`src/rtl/plru_way_controller.sv`:
```
// -----------------------------------------------------------------------------
// plru_way_controller
//
// Way-selection sequencer for one cache bank. A lookup result (set index,
// one-hot hit vector, invalid-way vector) is accepted over a valid/ready
// handshake. A hit is encoded to a way index. On a miss a victim is picked
// from per-set tree pseudo-LRU state. The chosen way is returned over a
// second valid/ready handshake.
//
// Each lookup walks a fixed four-state sequence:
//   IDLE   : req_ready=1, capture the request
//   READ   : fetch the PLRU bits of the captured set
//   DECIDE : encode/choose the way, write back the PLRU bits, load response
//   RESP   : resp_valid=1 until the consumer takes it
//
// Optional feature macro: PLRU_INVALID_FIRST_EN
//   defined   - a miss with any invalid way picks the lowest-index invalid way
//   undefined - req_invalid_vec is ignored, a miss always takes the PLRU victim
//
// Ports:
//   clk             in   clock, rising edge
//   reset           in   synchronous active-high reset
//   req_valid       in   lookup request present
//   req_ready       out  block can accept a request (IDLE only)
//   req_set         in   [SET_W-1:0] set index
//   req_hit_vec     in   [WAYS-1:0]  tag-match vector (all zero = miss)
//   req_invalid_vec in   [WAYS-1:0]  ways holding no valid line
//   resp_valid      out  response present
//   resp_ready      in   consumer accepts response
//   resp_hit        out  1 = hit, 0 = miss (victim returned)
//   resp_way        out  [WAY_W-1:0] hit way or victim way
//   resp_error      out  hit vector had more than one bit set
//
// Tree layout: node n (1..WAYS-1) is stored at bit n of a WAYS-bit vector;
// bit 0 is unused and always held at 0. Node n has children 2n and 2n+1.
// A node bit of 0 steers the victim toward the lower-index half.
// -----------------------------------------------------------------------------
module plru_way_controller #(
    parameter int WAYS = 8,
    parameter int SETS = 16,
    localparam int SET_W = (SETS > 1) ? $clog2(SETS) : 1,
    localparam int WAY_W = $clog2(WAYS)
) (
    input  logic             clk,
    input  logic             reset,
    input  logic             req_valid,
    output logic             req_ready,
    input  logic [SET_W-1:0] req_set,
    input  logic [WAYS-1:0]  req_hit_vec,
    input  logic [WAYS-1:0]  req_invalid_vec,
    output logic             resp_valid,
    input  logic             resp_ready,
    output logic             resp_hit,
    output logic [WAY_W-1:0] resp_way,
    output logic             resp_error
);

    typedef enum logic [1:0] {
        ST_IDLE   = 2'd0,
        ST_READ   = 2'd1,
        ST_DECIDE = 2'd2,
        ST_RESP   = 2'd3
    } state_t;

    // ------------------------------------------------------------------
    // Helper functions
    // ------------------------------------------------------------------

    // Index of the lowest set bit; 0 when the vector is empty.
    function automatic logic [WAY_W-1:0] lowest_idx(input logic [WAYS-1:0] v);
        logic [WAYS-1:0]  vv;
        logic [WAY_W-1:0] cnt;
        logic             found;
        lowest_idx = '0;
        vv         = v;
        cnt        = '0;
        found      = 1'b0;
        for (int i = 0; i < WAYS; i++) begin
            if (!found && vv[0]) begin
                lowest_idx = cnt;
                found      = 1'b1;
            end else begin
                found = found;
            end
            vv  = vv >> 1;
            cnt = cnt + WAY_W'(1);
        end
    endfunction

    // True when more than one bit is set.
    function automatic logic is_multi_hot(input logic [WAYS-1:0] v);
        is_multi_hot = ((v & (v - WAYS'(1))) != '0);
    endfunction

    // Walk from the root following each node bit down to a leaf. The way
    // index is assembled MSB first from the bits taken along the path.
    function automatic logic [WAY_W-1:0] plru_victim(input logic [WAYS-1:0] t);
        logic [WAY_W-1:0] node;
        logic [WAY_W-1:0] way;
        logic             b;
        node = WAY_W'(1);
        way  = '0;
        for (int l = 0; l < WAY_W; l++) begin
            b    = t[node];
            way  = WAY_W'({way, b});
            node = WAY_W'({node, b});
        end
        plru_victim = way;
    endfunction

    // Point every node on the path to way w away from it: a node gets 1
    // when w lies in its lower half, 0 when it lies in its upper half.
    function automatic logic [WAYS-1:0] plru_update(input logic [WAYS-1:0]  t,
                                                    input logic [WAY_W-1:0] w);
        logic [WAY_W-1:0] node;
        logic [WAY_W-1:0] ws;
        logic             dir;
        plru_update = t;
        node        = WAY_W'(1);
        ws          = w;
        for (int l = 0; l < WAY_W; l++) begin
            dir               = ws[WAY_W-1];
            plru_update[node] = ~dir;
            node              = WAY_W'({node, dir});
            ws                = ws << 1;
        end
        plru_update[0] = 1'b0;
    endfunction

    // ------------------------------------------------------------------
    // State
    // ------------------------------------------------------------------
    state_t             state_r;
    state_t             state_nxt_s;
    logic [SET_W-1:0]   set_r;
    logic [WAYS-1:0]    hit_vec_r;
    logic [WAYS-1:0]    work_r;
    logic [WAYS-1:0]    plru_r [SETS];
    logic               req_ready_r;
    logic               resp_valid_r;
    logic               resp_hit_r;
    logic [WAY_W-1:0]   resp_way_r;
    logic               resp_error_r;

    logic               hit_any_s;
    logic               multi_s;
    logic [WAY_W-1:0]   hit_way_s;
    logic [WAY_W-1:0]   victim_s;
    logic [WAY_W-1:0]   miss_way_s;
    logic [WAY_W-1:0]   chosen_way_s;
    logic               do_update_s;
    logic [WAYS-1:0]    new_bits_s;

`ifdef PLRU_INVALID_FIRST_EN
    logic [WAYS-1:0]    inv_vec_r;
`else
    // The invalid-way vector has no effect in this build.
    logic               unused_inv_s;
    assign unused_inv_s = ^req_invalid_vec;
`endif

    // Next-state decode for the lookup sequence.
    always_comb begin
        state_nxt_s = state_r;
        case (state_r)
            ST_IDLE: begin
                if (req_valid && req_ready_r) begin
                    state_nxt_s = ST_READ;
                end else begin
                    state_nxt_s = ST_IDLE;
                end
            end
            ST_READ:   state_nxt_s = ST_DECIDE;
            ST_DECIDE: state_nxt_s = ST_RESP;
            ST_RESP: begin
                if (resp_ready) begin
                    state_nxt_s = ST_IDLE;
                end else begin
                    state_nxt_s = ST_RESP;
                end
            end
            default:   state_nxt_s = ST_IDLE;
        endcase
    end

    // Way selection from the captured vectors and the fetched PLRU bits.
    always_comb begin
        hit_any_s = |hit_vec_r;
        multi_s   = is_multi_hot(hit_vec_r);
        hit_way_s = lowest_idx(hit_vec_r);
        victim_s  = plru_victim(work_r);
`ifdef PLRU_INVALID_FIRST_EN
        if (|inv_vec_r) begin
            miss_way_s = lowest_idx(inv_vec_r);
        end else begin
            miss_way_s = victim_s;
        end
`else
        miss_way_s = victim_s;
`endif
        chosen_way_s = hit_any_s ? hit_way_s : miss_way_s;
        // A multi-hot hit is an upstream fault; leave the tree untouched.
        do_update_s  = !(hit_any_s && multi_s);
        new_bits_s   = plru_update(work_r, chosen_way_s);
    end

    // FSM state, request capture, working copy and response registers.
    always_ff @(posedge clk) begin
        if (reset) begin
            state_r      <= ST_IDLE;
            set_r        <= '0;
            hit_vec_r    <= '0;
`ifdef PLRU_INVALID_FIRST_EN
            inv_vec_r    <= '0;
`endif
            work_r       <= '0;
            req_ready_r  <= 1'b1;
            resp_valid_r <= 1'b0;
            resp_hit_r   <= 1'b0;
            resp_way_r   <= '0;
            resp_error_r <= 1'b0;
        end else begin
            state_r      <= state_nxt_s;
            // Handshake outputs are registered copies of the next state.
            req_ready_r  <= (state_nxt_s == ST_IDLE);
            resp_valid_r <= (state_nxt_s == ST_RESP);
            if (state_r == ST_IDLE && req_valid && req_ready_r) begin
                set_r     <= req_set;
                hit_vec_r <= req_hit_vec;
`ifdef PLRU_INVALID_FIRST_EN
                inv_vec_r <= req_invalid_vec;
`endif
            end else begin
                set_r     <= set_r;
            end
            if (state_r == ST_READ) begin
                work_r <= plru_r[set_r];
            end else begin
                work_r <= work_r;
            end
            if (state_r == ST_DECIDE) begin
                resp_hit_r   <= hit_any_s;
                resp_way_r   <= chosen_way_s;
                resp_error_r <= hit_any_s && multi_s;
            end else begin
                resp_hit_r   <= resp_hit_r;
            end
        end
    end

    // Per-set PLRU storage; written once per lookup in DECIDE.
    always_ff @(posedge clk) begin
        if (reset) begin
            for (int i = 0; i < SETS; i++) begin
                plru_r[i] <= '0;
            end
        end else begin
            if (state_r == ST_DECIDE && do_update_s) begin
                plru_r[set_r] <= new_bits_s;
            end else begin
                plru_r[set_r] <= plru_r[set_r];
            end
        end
    end

    assign req_ready  = req_ready_r;
    assign resp_valid = resp_valid_r;
    assign resp_hit   = resp_hit_r;
    assign resp_way   = resp_way_r;
    assign resp_error = resp_error_r;

endmodule

```
`config.mk`:
```
export PLATFORM = asap7
export DESIGN_NAME = plru_way_controller
export DESIGN_NICKNAME = d
export VERILOG_FILES = /design/src/rtl/plru_way_controller.sv
export SDC_FILE = /design/constraint.sdc
export NUM_CORES = 1
export LEC_CHECK = 0
export BUFFER_PORTS_ARGS = -buffer_cell BUFx4_ASAP7_75t_R
export CORE_MARGIN = 1.5
export CORE_UTILIZATION = 37
export CORNER = WC
export DETAILED_ROUTE_END_ITERATION = 6
export PLACE_DENSITY = 0.58
export SYNTH_ARGS = -nofsm -noshare
export SYNTH_HDL_FRONTEND = slang
export SYNTH_SLANG_ARGS = --single-unit
```
`constraint.sdc`:
```
# times in ps, capacitances in fF
create_clock -name clk -period 507 [get_ports clk]
set_clock_uncertainty 10 [all_clocks]
set_input_delay 0 -clock clk [delete_from_list [all_inputs] [get_ports clk]]
set_output_delay 0 -clock clk [all_outputs]
set_load 2 [all_outputs]
```
==> flow_metrics.env, run 1 <==
export IMPL_timing_slew_headroom=0.134
export IMPL_postSynthCellCount=850
export IMPL_cts_root_buffer_cell="BUFx4_ASAP7_75t_R"
export IMPL_cts_clk_slew_worst_paths_ps=26
export IMPL_report_final_hold_viol_count=0
export IMPL_start_util=0.375
export IMPL_cts_tree="built"
export IMPL_timing_worst_slew_pin_value_ps=277
export IMPL_p_leak_uw=1.70
export IMPL_routed_wl_um=2460
export IMPL_crit_fanout=16
export IMPL_grt_first_pass_wirelength_um=3680
export IMPL_critPathLaunchType="register"
export IMPL_syn_to_final_growth_pct=12.7
export IMPL_setup_violations=0
export IMPL_nNetsFinal=942
export IMPL_post_place_ws_ps=3.47
export IMPL_pin_count=31
export IMPL_grt_m4_usage=0.0123
export IMPL_buffer_ports_inserted=22
export IMPL_worst_slack_ps=9.38
export IMPL_grt_util_m2=0.162
export IMPL_power_density_cell_area_nw_per_um2=9310
export IMPL_total_grt_usage=0.0666
export IMPL_placed_cells=966
export IMPL_die_height_um=20.8
export IMPL_chipWidth_um=20.8
export IMPL_gp_congestion=0.548
export IMPL_yosys_top_cells_count="DFFHQNx1_ASAP7_75t_R (144), INVx1_ASAP7_75t_R (77), OAI21x1_ASAP7_75t_R (67)"
export IMPL_grt_setup_unrepaired="false"
export IMPL_syn_mean_instance_area_um2=0.137
export IMPL_synth_async_reset_ratio=0
export IMPL_hold_path_cell_count=6
export IMPL_clkLatencyLatePin_ps=126
export IMPL_first_pass_iters=3
export IMPL_cts_made_buffers=17
export IMPL_cts_num_sinks=144
export IMPL_critical_path_max_stage_delay_ps=107
export IMPL_maxCapViolations=0
export IMPL_sort_of_element_at_the_end_of_the_critical_path="register"
export IMPL_critical_path_top_delay_family="simple AND/OR/NAND/NOR gates"
export IMPL_globalRoutem3Util=0.133
export IMPL_synthTopCellsByArea="DFFHQNx1_ASAP7_75t_R (36%), OA31x2_ASAP7_75t_R (6.7%), OAI21x1_ASAP7_75t_R (6.7%)"
export IMPL_gr_max_usage_layer="M2"
export IMPL_grt_max_degree=57
export IMPL_crit_chain="AND2x2 > AND4x2 > AO32x2 > OR4x1 > AND3x1 > BUFx6f > OA31x2"
export IMPL_grt_pass1_vias=6913
export IMPL_tns_ps=0
export IMPL_critical_path_class="reg2reg"
export IMPL_ys_ff_latch=144
export IMPL_postLayoutCoreUtil=0.423
export IMPL_yosysWarningCount=1
export IMPL_drt_drc_violations_left=0
export IMPL_synthesis_area_um2=117
export IMPL_status="finished clean"
export IMPL_ir_drop_mv=3.28
export IMPL_layout_drive_gt1_share=0.437
export IMPL_synthesis_nets=874
export IMPL_final_min_period_over_clock_period=0.982
export IMPL_yosysMostFrequentCell="DFFHQNx1_ASAP7_75t_R"
export IMPL_drt_iter0_markers=106
export IMPL_worstPathBufferInverterCount=1
export IMPL_clock_fmax_mhz=2010
export IMPL_antenna_nets_post_route=0
export IMPL_detail_route_vias_per_cell=7.40
export IMPL_post_route_min_period_ps=498
export IMPL_die_area_um2=431
export IMPL_critical_path_arrival_ps=588
export IMPL_core_area_um2=311
export IMPL_ys_seq_area_frac=0.360
export IMPL_ant_cells=0
export IMPL_total_vias_in_the_final_route=7852
export IMPL_floorplan_rows=65
export IMPL_critical_path_cell_count=7
export IMPL_hp_class="in2reg"
export IMPL_worst_ep_required_time_ps=598
export IMPL_final_max_slew_violation_count=0
export IMPL_synth_area_leader_cell="DFFHQNx1_ASAP7_75t_R"
export IMPL_globalRouteOverflowTotal=0
export IMPL_worst_r2r_cell_count=7
export IMPL_synthDistinctLibCells=35
export IMPL_critical_path_slowest_cell="DFFHQNx1_ASAP7_75t_R"
export IMPL_wl_per_cell_um=2.32
export IMPL_ctsHtreeMaxLevel=4
export IMPL_synth_largest_type_area_fraction=0.360
export IMPL_fin_cells=1061
export IMPL_yosys_most_used_dff="DFFHQNx1_ASAP7_75t_R"
export IMPL_ctsLongestPathBuffers=2
export IMPL_place_detailed_hpwl_um=1650
[repair_timing]
item	CTS	global route
setup endpoints to repair	24	81
setup buffers	0	7
pin swaps	0	1
cloned	0	5
resized for setup	3	10
endpoints found under the hold margin	27	1
hold buffers	50	1
[flip-flops by register name, indices dropped and copies added (netlist names), 2 cells and up, named ones only]
| signal | count |
|---|---|
| set_r | 4 |
| plru_r | 112 |
| resp_way | 3 |
| work_r | 7 |
| hit_vec_r | 8 |
| state_r | 2 |
[layout by cell type, fill, tap and decap left out, types with 4 or more instances in the layout]
master                    Yosys  final
AND2x2_ASAP7_75t_R           65     65
AND3x1_ASAP7_75t_R           23     23
AO21x1_ASAP7_75t_R           66     66
AO22x1_ASAP7_75t_R            8      8
AO31x2_ASAP7_75t_R           33     33
AOI21x1_ASAP7_75t_R           8      8
AOI22x1_ASAP7_75t_R          10     10
BUFx10_ASAP7_75t_R            0     17
BUFx2_ASAP7_75t_R            58     78
BUFx3_ASAP7_75t_R            12     16
BUFx4_ASAP7_75t_R             0     23
BUFx6f_ASAP7_75t_R           15     15
CKINVDCx5p33_ASAP7_75t_R      0      4
DFFHQNx1_ASAP7_75t_R        144    142
INVx1_ASAP7_75t_R            77     76
NAND2x1_ASAP7_75t_R          47     47
NOR2x1_ASAP7_75t_R            7      7
OA211x2_ASAP7_75t_R          43     43
OA21x2_ASAP7_75t_R           41     41
OA31x2_ASAP7_75t_R           36     38
OAI21x1_ASAP7_75t_R          67     67
OR2x2_ASAP7_75t_R             7      7
OR3x1_ASAP7_75t_R            56     56
OR4x1_ASAP7_75t_R             5      5
[through the flow]
step	hold slack [ps]	power, uW	instance area [um2]
after global routing	0.790	1260	131
after detailed placement	57.9	933	119
final	4.68	1220	131
after floorplan	47.5	875	117
after global placement	57.7	933	119
after CTS	0.0132	1210	130
[worst paths after layout]
kind                startpoint       endpoint  slack (ps)
hold reg to reg   plru_r[3][1]   plru_r[3][1]          89
hold / removal      resp_ready     resp_valid           5
setup / recovery  hit_vec_r[5]  plru_r[11][6]           9
setup reg to reg  hit_vec_r[5]  plru_r[11][6]           9
[report_power, final]
part | leakage, uW | switching, uW | internal, uW | total, uW
Combinational | 1.21 | 300 | 271 | 572
Sequential | 0.376 | 34.7 | 347 | 382
Clock | 0.109 | 123 | 147 | 270
Total | 1.70 | 458 | 765 | 1220
[area by class of cell]
class | count | area (um2)
clock inverters | 12 | 2.55
inverters | 78 | 3.46
multi-input cells | 542 | 63.4
fillers | 1464 | 179
repair buffers | 135 | 12.1
clock buffers | 20 | 4.13
well taps | 130 | 3.79
flip-flops and latches | 144 | 42.0
[worst min-delay path, delay by kind of cell]
kind / cells / cell delay, ps
compound gates: 1 / 52
buf+inv: 5 / 107
[logic make-up (layout without fill, tap and decap cells)]
group	count (synthesis)	after routing	share of synthesized area
AO/OA/AOI/OAI	321	323	0.372
adder cells (fa/ha/maj)	2	2	0.00225
buffers and inverters	166	245	0.100
flip-flops	144	144	0.360
AND/OR/NAND/NOR	217	217	0.165
[routing by layer]
layer,share of wire,routed length [um]
M7,0,0
M6,0,0
M5,0.020,50
M4,0.054,134
M3,0.49,1210
M2,0.43,1070
Power figures use the tool's default switching activity.
==> run 2: changes to the inputs <==
ABC_CLOCK_PERIOD_IN_PS = 507   (was default)
MAX_ROUTING_LAYER = M5   (was default)
==> flow_metrics.env, run 2 (same netlist as run 1, synthesis figures left out) <==
export IMPL_cts_clk_slew_worst_paths_ps=27
export IMPL_clockPowerShare=0.215
export IMPL_largest_reg_flops=112
export IMPL_ctsLongestPathBuffers=2
export IMPL_critical_path_slowest_cell="DFFHQNx1_ASAP7_75t_R"
export IMPL_worstPathBufferInverterCount=1
export IMPL_seqCellArea_um2=42.0
export IMPL_grt_first_pass_wirelength_um=3680
export IMPL_cts_tree="built"
export IMPL_wl_per_cell_um=2.26
export IMPL_power_switching_uw=459
export IMPL_critical_path_max_stage_delay_ps=109
export IMPL_reg_top3="plru_r (112), hit_vec_r (8), work_r (7)"
export IMPL_worst_ep_required_time_ps=599
export IMPL_final_max_slew_violation_count=0
export IMPL_globalRouteOverflowTotal=0
export IMPL_first_pass_iters=4
export IMPL_worst_slack_ps=6.55
export IMPL_p_sw_frac=0.382
export IMPL_placed_cells=966
export IMPL_timing_slew_headroom=0.190
export IMPL_critical_path_class="reg2reg"
export IMPL_layout_cells_most_common="DFFHQNx1_ASAP7_75t_R"
export IMPL_detail_route_vias_per_cell=7.36
export IMPL_critPathLaunchType="register"
export IMPL_drt_drc_violations_left=0
export IMPL_grt_setup_unrepaired="true"
export IMPL_rrSetupSlack_ps=7
export IMPL_critical_path_arrival_ps=592
export IMPL_buffer_ports_inserted=22
export IMPL_total_vias_in_the_final_route=7784
export IMPL_final_min_period_over_clock_period=0.987
export IMPL_grt_pass1_vias=6851
export IMPL_total_power_uw=1200
export IMPL_cts_num_sinks=144
export IMPL_nNetsFinal=938
export IMPL_grt_max_degree=57
export IMPL_timing_worst_slew_pin_value_ps=259
export IMPL_worstReg2RegEnd="plru_r[11][6]"
export IMPL_nFillCells=1451
export IMPL_clock_fmax_mhz=2000
export IMPL_commonest_cells_after_routing_fill_and_taps_aside="DFFHQNx1_ASAP7_75t_R (142), BUFx2_ASAP7_75t_R (83), INVx1_ASAP7_75t_R (76)"
export IMPL_p_leak_uw=1.68
export IMPL_startpoint_of_the_most_critical_setup_path="hit_vec_r[5]"
export IMPL_power_report_internal_total_uw=742
export IMPL_ant_cells=0
export IMPL_clkLatencyLatePin_ps=128
export IMPL_maxCapViolations=0
export IMPL_start_util=0.375
export IMPL_die_height_um=20.8
export IMPL_syn_to_final_growth_pct=12.0
export IMPL_crit_chain="AND2x2 > AND4x2 > AO32x2 > OR4x1 > AND3x1 > BUFx6f > OA31x2"
export IMPL_post_route_min_period_ps=500
export IMPL_cts_made_buffers=17
export IMPL_routed_wl_um=2390
export IMPL_total_grt_usage=0.0869
export IMPL_critical_path_top_delay_family="simple AND/OR/NAND/NOR gates"
export IMPL_setup_violations=0
export IMPL_multi_input_area_um2=63.2
export IMPL_hp_class="in2reg"
export IMPL_pin_count=31
export IMPL_largest_register="plru_r"
export IMPL_postLayoutCoreUtil=0.420
export IMPL_drt_iter0_markers=133
export IMPL_fin_hold_ws_ps=4.68
export IMPL_ir_drop_mv=2.54
export IMPL_worst_r2r_cell_count=7
export IMPL_hold_path_cell_count=5
export IMPL_worst_hold_startpoint="reset"
export IMPL_place_detailed_hpwl_um=1650
export IMPL_post_place_ws_ps=3.43
export IMPL_status="finished clean"
export IMPL_cts_root_buffer_cell="BUFx4_ASAP7_75t_R"
export IMPL_timing_rr_start="hit_vec_r[5]"
export IMPL_gp_congestion=0.586
export IMPL_layout_drive_gt1_share=0.436
export IMPL_die_area_um2=431
export IMPL_report_final_hold_viol_count=0
export IMPL_crit_fanout=16
export IMPL_core_area_um2=311
export IMPL_antenna_nets_post_route=0
export IMPL_power_density_cell_area_nw_per_um2=9200
export IMPL_floorplan_rows=65
export IMPL_chipWidth_um=20.8
export IMPL_ctsHtreeMaxLevel=4
export IMPL_sort_of_element_at_the_end_of_the_critical_path="register"
export IMPL_power_combinational_fraction=0.467
export IMPL_p_seq_frac=0.318
export IMPL_fin_cells=1057
run 2: timing repair:
action | in CTS | in global routing
setup buffers | 0 | 7
pin swaps | 0 | 6
gates cloned | 0 | 1
gates resized for setup | 2 | 6
setup endpoints to repair | 18 | 83
endpoints found under the hold margin | 26 | 2
hold buffers | 49 | 2
run 2: stage by stage:
step	instance area (um2)	setup TNS (ps)
finish	131	0
global route	131	-11.6
CTS	130	0
detailed placement	119	0
global placement	119	0
floorplan	117	0
run 2: area by class of cell:
type                       count  share of cell area
clock buffer                  18              0.0267
tap                          130              0.0290
multi-input combinational    541               0.484
inverter                      78              0.0263
sequential                   144               0.322
clock inverter                14              0.0235
timing repair buffer         132              0.0892
run 2: worst register-to-register path, stage by stage, from the launching register on:
cell and delay, ps:
DFFHQNx1_ASAP7_75t_R 109, AND2x2_ASAP7_75t_R 49, AND4x2_ASAP7_75t_R 66, AO32x2_ASAP7_75t_R 62, OR4x1_ASAP7_75t_R 30, AND3x1_ASAP7_75t_R 46
BUFx6f_ASAP7_75t_R 46, OA31x2_ASAP7_75t_R 59
run 2: worst max path at each step:
stage,end,slack [ps],cells after the start
after floorplan,plru_r[6][4],21,10
after global placement,plru_r[9][6],4,7
after detailed placement,plru_r[9][4],3,8
after CTS,plru_r[1][4],3,8
after global routing,plru_r[9][4],-2,8
final,plru_r[11][6],7,7
run 2: power groups by stage:
stage	Sequential [uW]	Combinational [uW]	Clock, uW
6_report	383	561	258
5_1_grt	386	588	271
4_1_cts	383	553	261
3_5_place_dp	392	541	0
3_3_place_gp	393	540	0
2_1_floorplan	382	493	0
run 2: routing by layer:
metal,up-vias,wire length [um],track usage,share of wire
M1,3095,-,-,-
M2,4371,1070,0.166,0.45
M3,271,1160,0.132,0.49
M4,47,113,0.0119,0.047
M5,0,43,0.0140,0.018
M6,0,0,-,0
M7,-,0,-,0
==> run 3: changes to the inputs <==
ABC_CLOCK_PERIOD_IN_PS = 584   (was 507)
RECOVER_POWER = 25   (was default)
clock period = 584 ps   (was 507 ps; I/O delays follow)
==> flow_metrics.env, run 3 (same netlist as run 1, synthesis figures left out) <==
export IMPL_hp_class="in2reg"
export IMPL_p_sw_frac=0.384
export IMPL_placed_cells=940
export IMPL_power_combinational_fraction=0.446
export IMPL_floorplan_rows=65
export IMPL_ant_cells=0
export IMPL_final_min_period_over_clock_period=0.925
export IMPL_largest_reg_flops=112
export IMPL_clockPowerShare=0.217
export IMPL_reg_top3="plru_r (112), hit_vec_r (8), work_r (7)"
export IMPL_first_pass_iters=4
export IMPL_chipWidth_um=20.8
export IMPL_grt_setup_unrepaired="false"
export IMPL_die_height_um=20.8
export IMPL_total_vias_in_the_final_route=7432
export IMPL_cts_made_buffers=17
export IMPL_grt_first_pass_wirelength_um=3560
export IMPL_drt_drc_violations_left=0
export IMPL_post_route_min_period_ps=540
export IMPL_report_final_hold_viol_count=0
export IMPL_post_place_instance_area_um2=117
export IMPL_worst_slack_ps=43.7
export IMPL_gp_congestion=0.567
export IMPL_place_detailed_hpwl_um=1570
export IMPL_drt_iter0_markers=174
export IMPL_power_switching_uw=380
export IMPL_fin_cells=1023
export IMPL_post_cts_setup_buffers=0
export IMPL_sort_of_element_at_the_end_of_the_critical_path="register"
export IMPL_crit_fanout=39
export IMPL_critPathLaunchType="register"
export IMPL_clkLatencyLatePin_ps=128
export IMPL_tns_ps=0
export IMPL_wl_per_cell_um=2.21
export IMPL_die_area_um2=431
export IMPL_grt_pass1_vias=6831
export IMPL_critical_path_class="reg2reg"
export IMPL_maxCapViolations=0
export IMPL_start_util=0.375
export IMPL_power_density_cell_area_nw_per_um2=7840
export IMPL_worst_ep_required_time_ps=676
export IMPL_grt_max_degree=69
export IMPL_globalRouteOverflowTotal=0
export IMPL_cts_clk_slew_worst_paths_ps=25
export IMPL_cts_root_buffer_cell="BUFx4_ASAP7_75t_R"
export IMPL_ir_drop_mv=2.48
export IMPL_final_max_slew_violation_count=0
export IMPL_p_seq_frac=0.337
export IMPL_antenna_nets_post_route=0
export IMPL_ctsHtreeMaxLevel=4
export IMPL_total_grt_usage=0.0835
export IMPL_largest_register="plru_r"
export IMPL_cts_num_sinks=144
export IMPL_nNetsFinal=904
export IMPL_nFillCells=1496
export IMPL_timing_slew_headroom=0.173
export IMPL_clock_fmax_mhz=1850
export IMPL_cts_tree="built"
export IMPL_ctsLongestPathBuffers=2
export IMPL_timing_worst_slew_pin_value_ps=265
export IMPL_critical_path_arrival_ps=632
export IMPL_post_place_ws_ps=43.6
export IMPL_power_report_internal_total_uw=610
export IMPL_final_cell_area_um2=127
export IMPL_setup_violations=0
export IMPL_layout_cells_most_common="DFFHQNx1_ASAP7_75t_R"
export IMPL_p_leak_uw=1.59
export IMPL_core_area_um2=311
export IMPL_commonest_cells_after_routing_fill_and_taps_aside="DFFHQNx1_ASAP7_75t_R (143), INVx1_ASAP7_75t_R (76), BUFx2_ASAP7_75t_R (69)"
export IMPL_pin_count=31
export IMPL_layout_drive_gt1_share=0.411
export IMPL_syn_to_final_growth_pct=8.47
export IMPL_detail_route_vias_per_cell=7.26
export IMPL_routed_wl_um=2260
export IMPL_buffer_ports_inserted=22
export IMPL_status="finished clean"
run 3: changes by cell type in the layout (fill, tap and decap cells not counted), sizes merged:
cell / delta
BUF: -33
CKINVDC: -1
INV: +1
OA31: -1
run 3: worst max-delay path, stage by stage, from the launching register on:
cell and delay, ps:
DFFHQNx2_ASAP7_75t_R 102, BUFx5_ASAP7_75t_R 74, OR2x2_ASAP7_75t_R 51, OA211x2_ASAP7_75t_R 57, AOI21x1_ASAP7_75t_R 23, AND3x1_ASAP7_75t_R 47
OR3x1_ASAP7_75t_R 32, BUFx2_ASAP7_75t_R 65, AO31x2_ASAP7_75t_R 45
run 3: cell type report:
class                      instances  area, um2  area share
sequential                       144       42.0       0.332
clock buffer                      18       3.44      0.0272
multi-input combinational        540       63.0       0.498
clock inverter                    14       2.77      0.0219
timing repair buffer              99       8.12      0.0642
inverter                          78       3.44      0.0272
tap                              130       3.79      0.0300
run 3: repair_timing:
item,4_1_cts,5_1_grt
resized for setup,0,0
hold buffers,51,0
endpoints found under the hold margin,53,0
run 3: final timing paths:
| kind | from | end | slack, ps | cells past startpoint |
|---|---|---|---|---|
| worst min register to register | plru_r[14][1] | plru_r[14][1] | 89 | 2 |
| worst max register to register | register | plru_r[0][5] | 44 | 8 |
| worst max-delay path | register | plru_r[0][5] | 44 | 8 |
| worst min-delay path | req_set[3] | set_r[3] | 3 | 5 |
run 3: power groups by stage:
stage               sequential (uW)  clock, uW  combinational (uW)
floorplan                       332          0                 428
global placement                343          0                 435
detailed placement              343          0                 436
CTS                             335        217                 446
global route                    337        225                 466
finish                          334        215                 442
run 3: per-stage QoR:
stage                util  power, uW  hold slack, ps
finish              0.407        992            3.47
global route        0.407       1030           0.288
CTS                 0.407        998           0.141
detailed placement  0.375        779            57.8
global placement    0.375        777            57.6
floorplan               -        760            47.5
run 3: per-layer routing:
layer / up-vias / routed length, um / global-route usage
M7: - / 0 / -
M6: 0 / 0 / -
M5: 0 / 36 / 0.0128
M4: 37 / 100 / 0.0122
M3: 223 / 1110 / 0.130
M2: 4148 / 1010 / 0.155
M1: 3024 / - / -
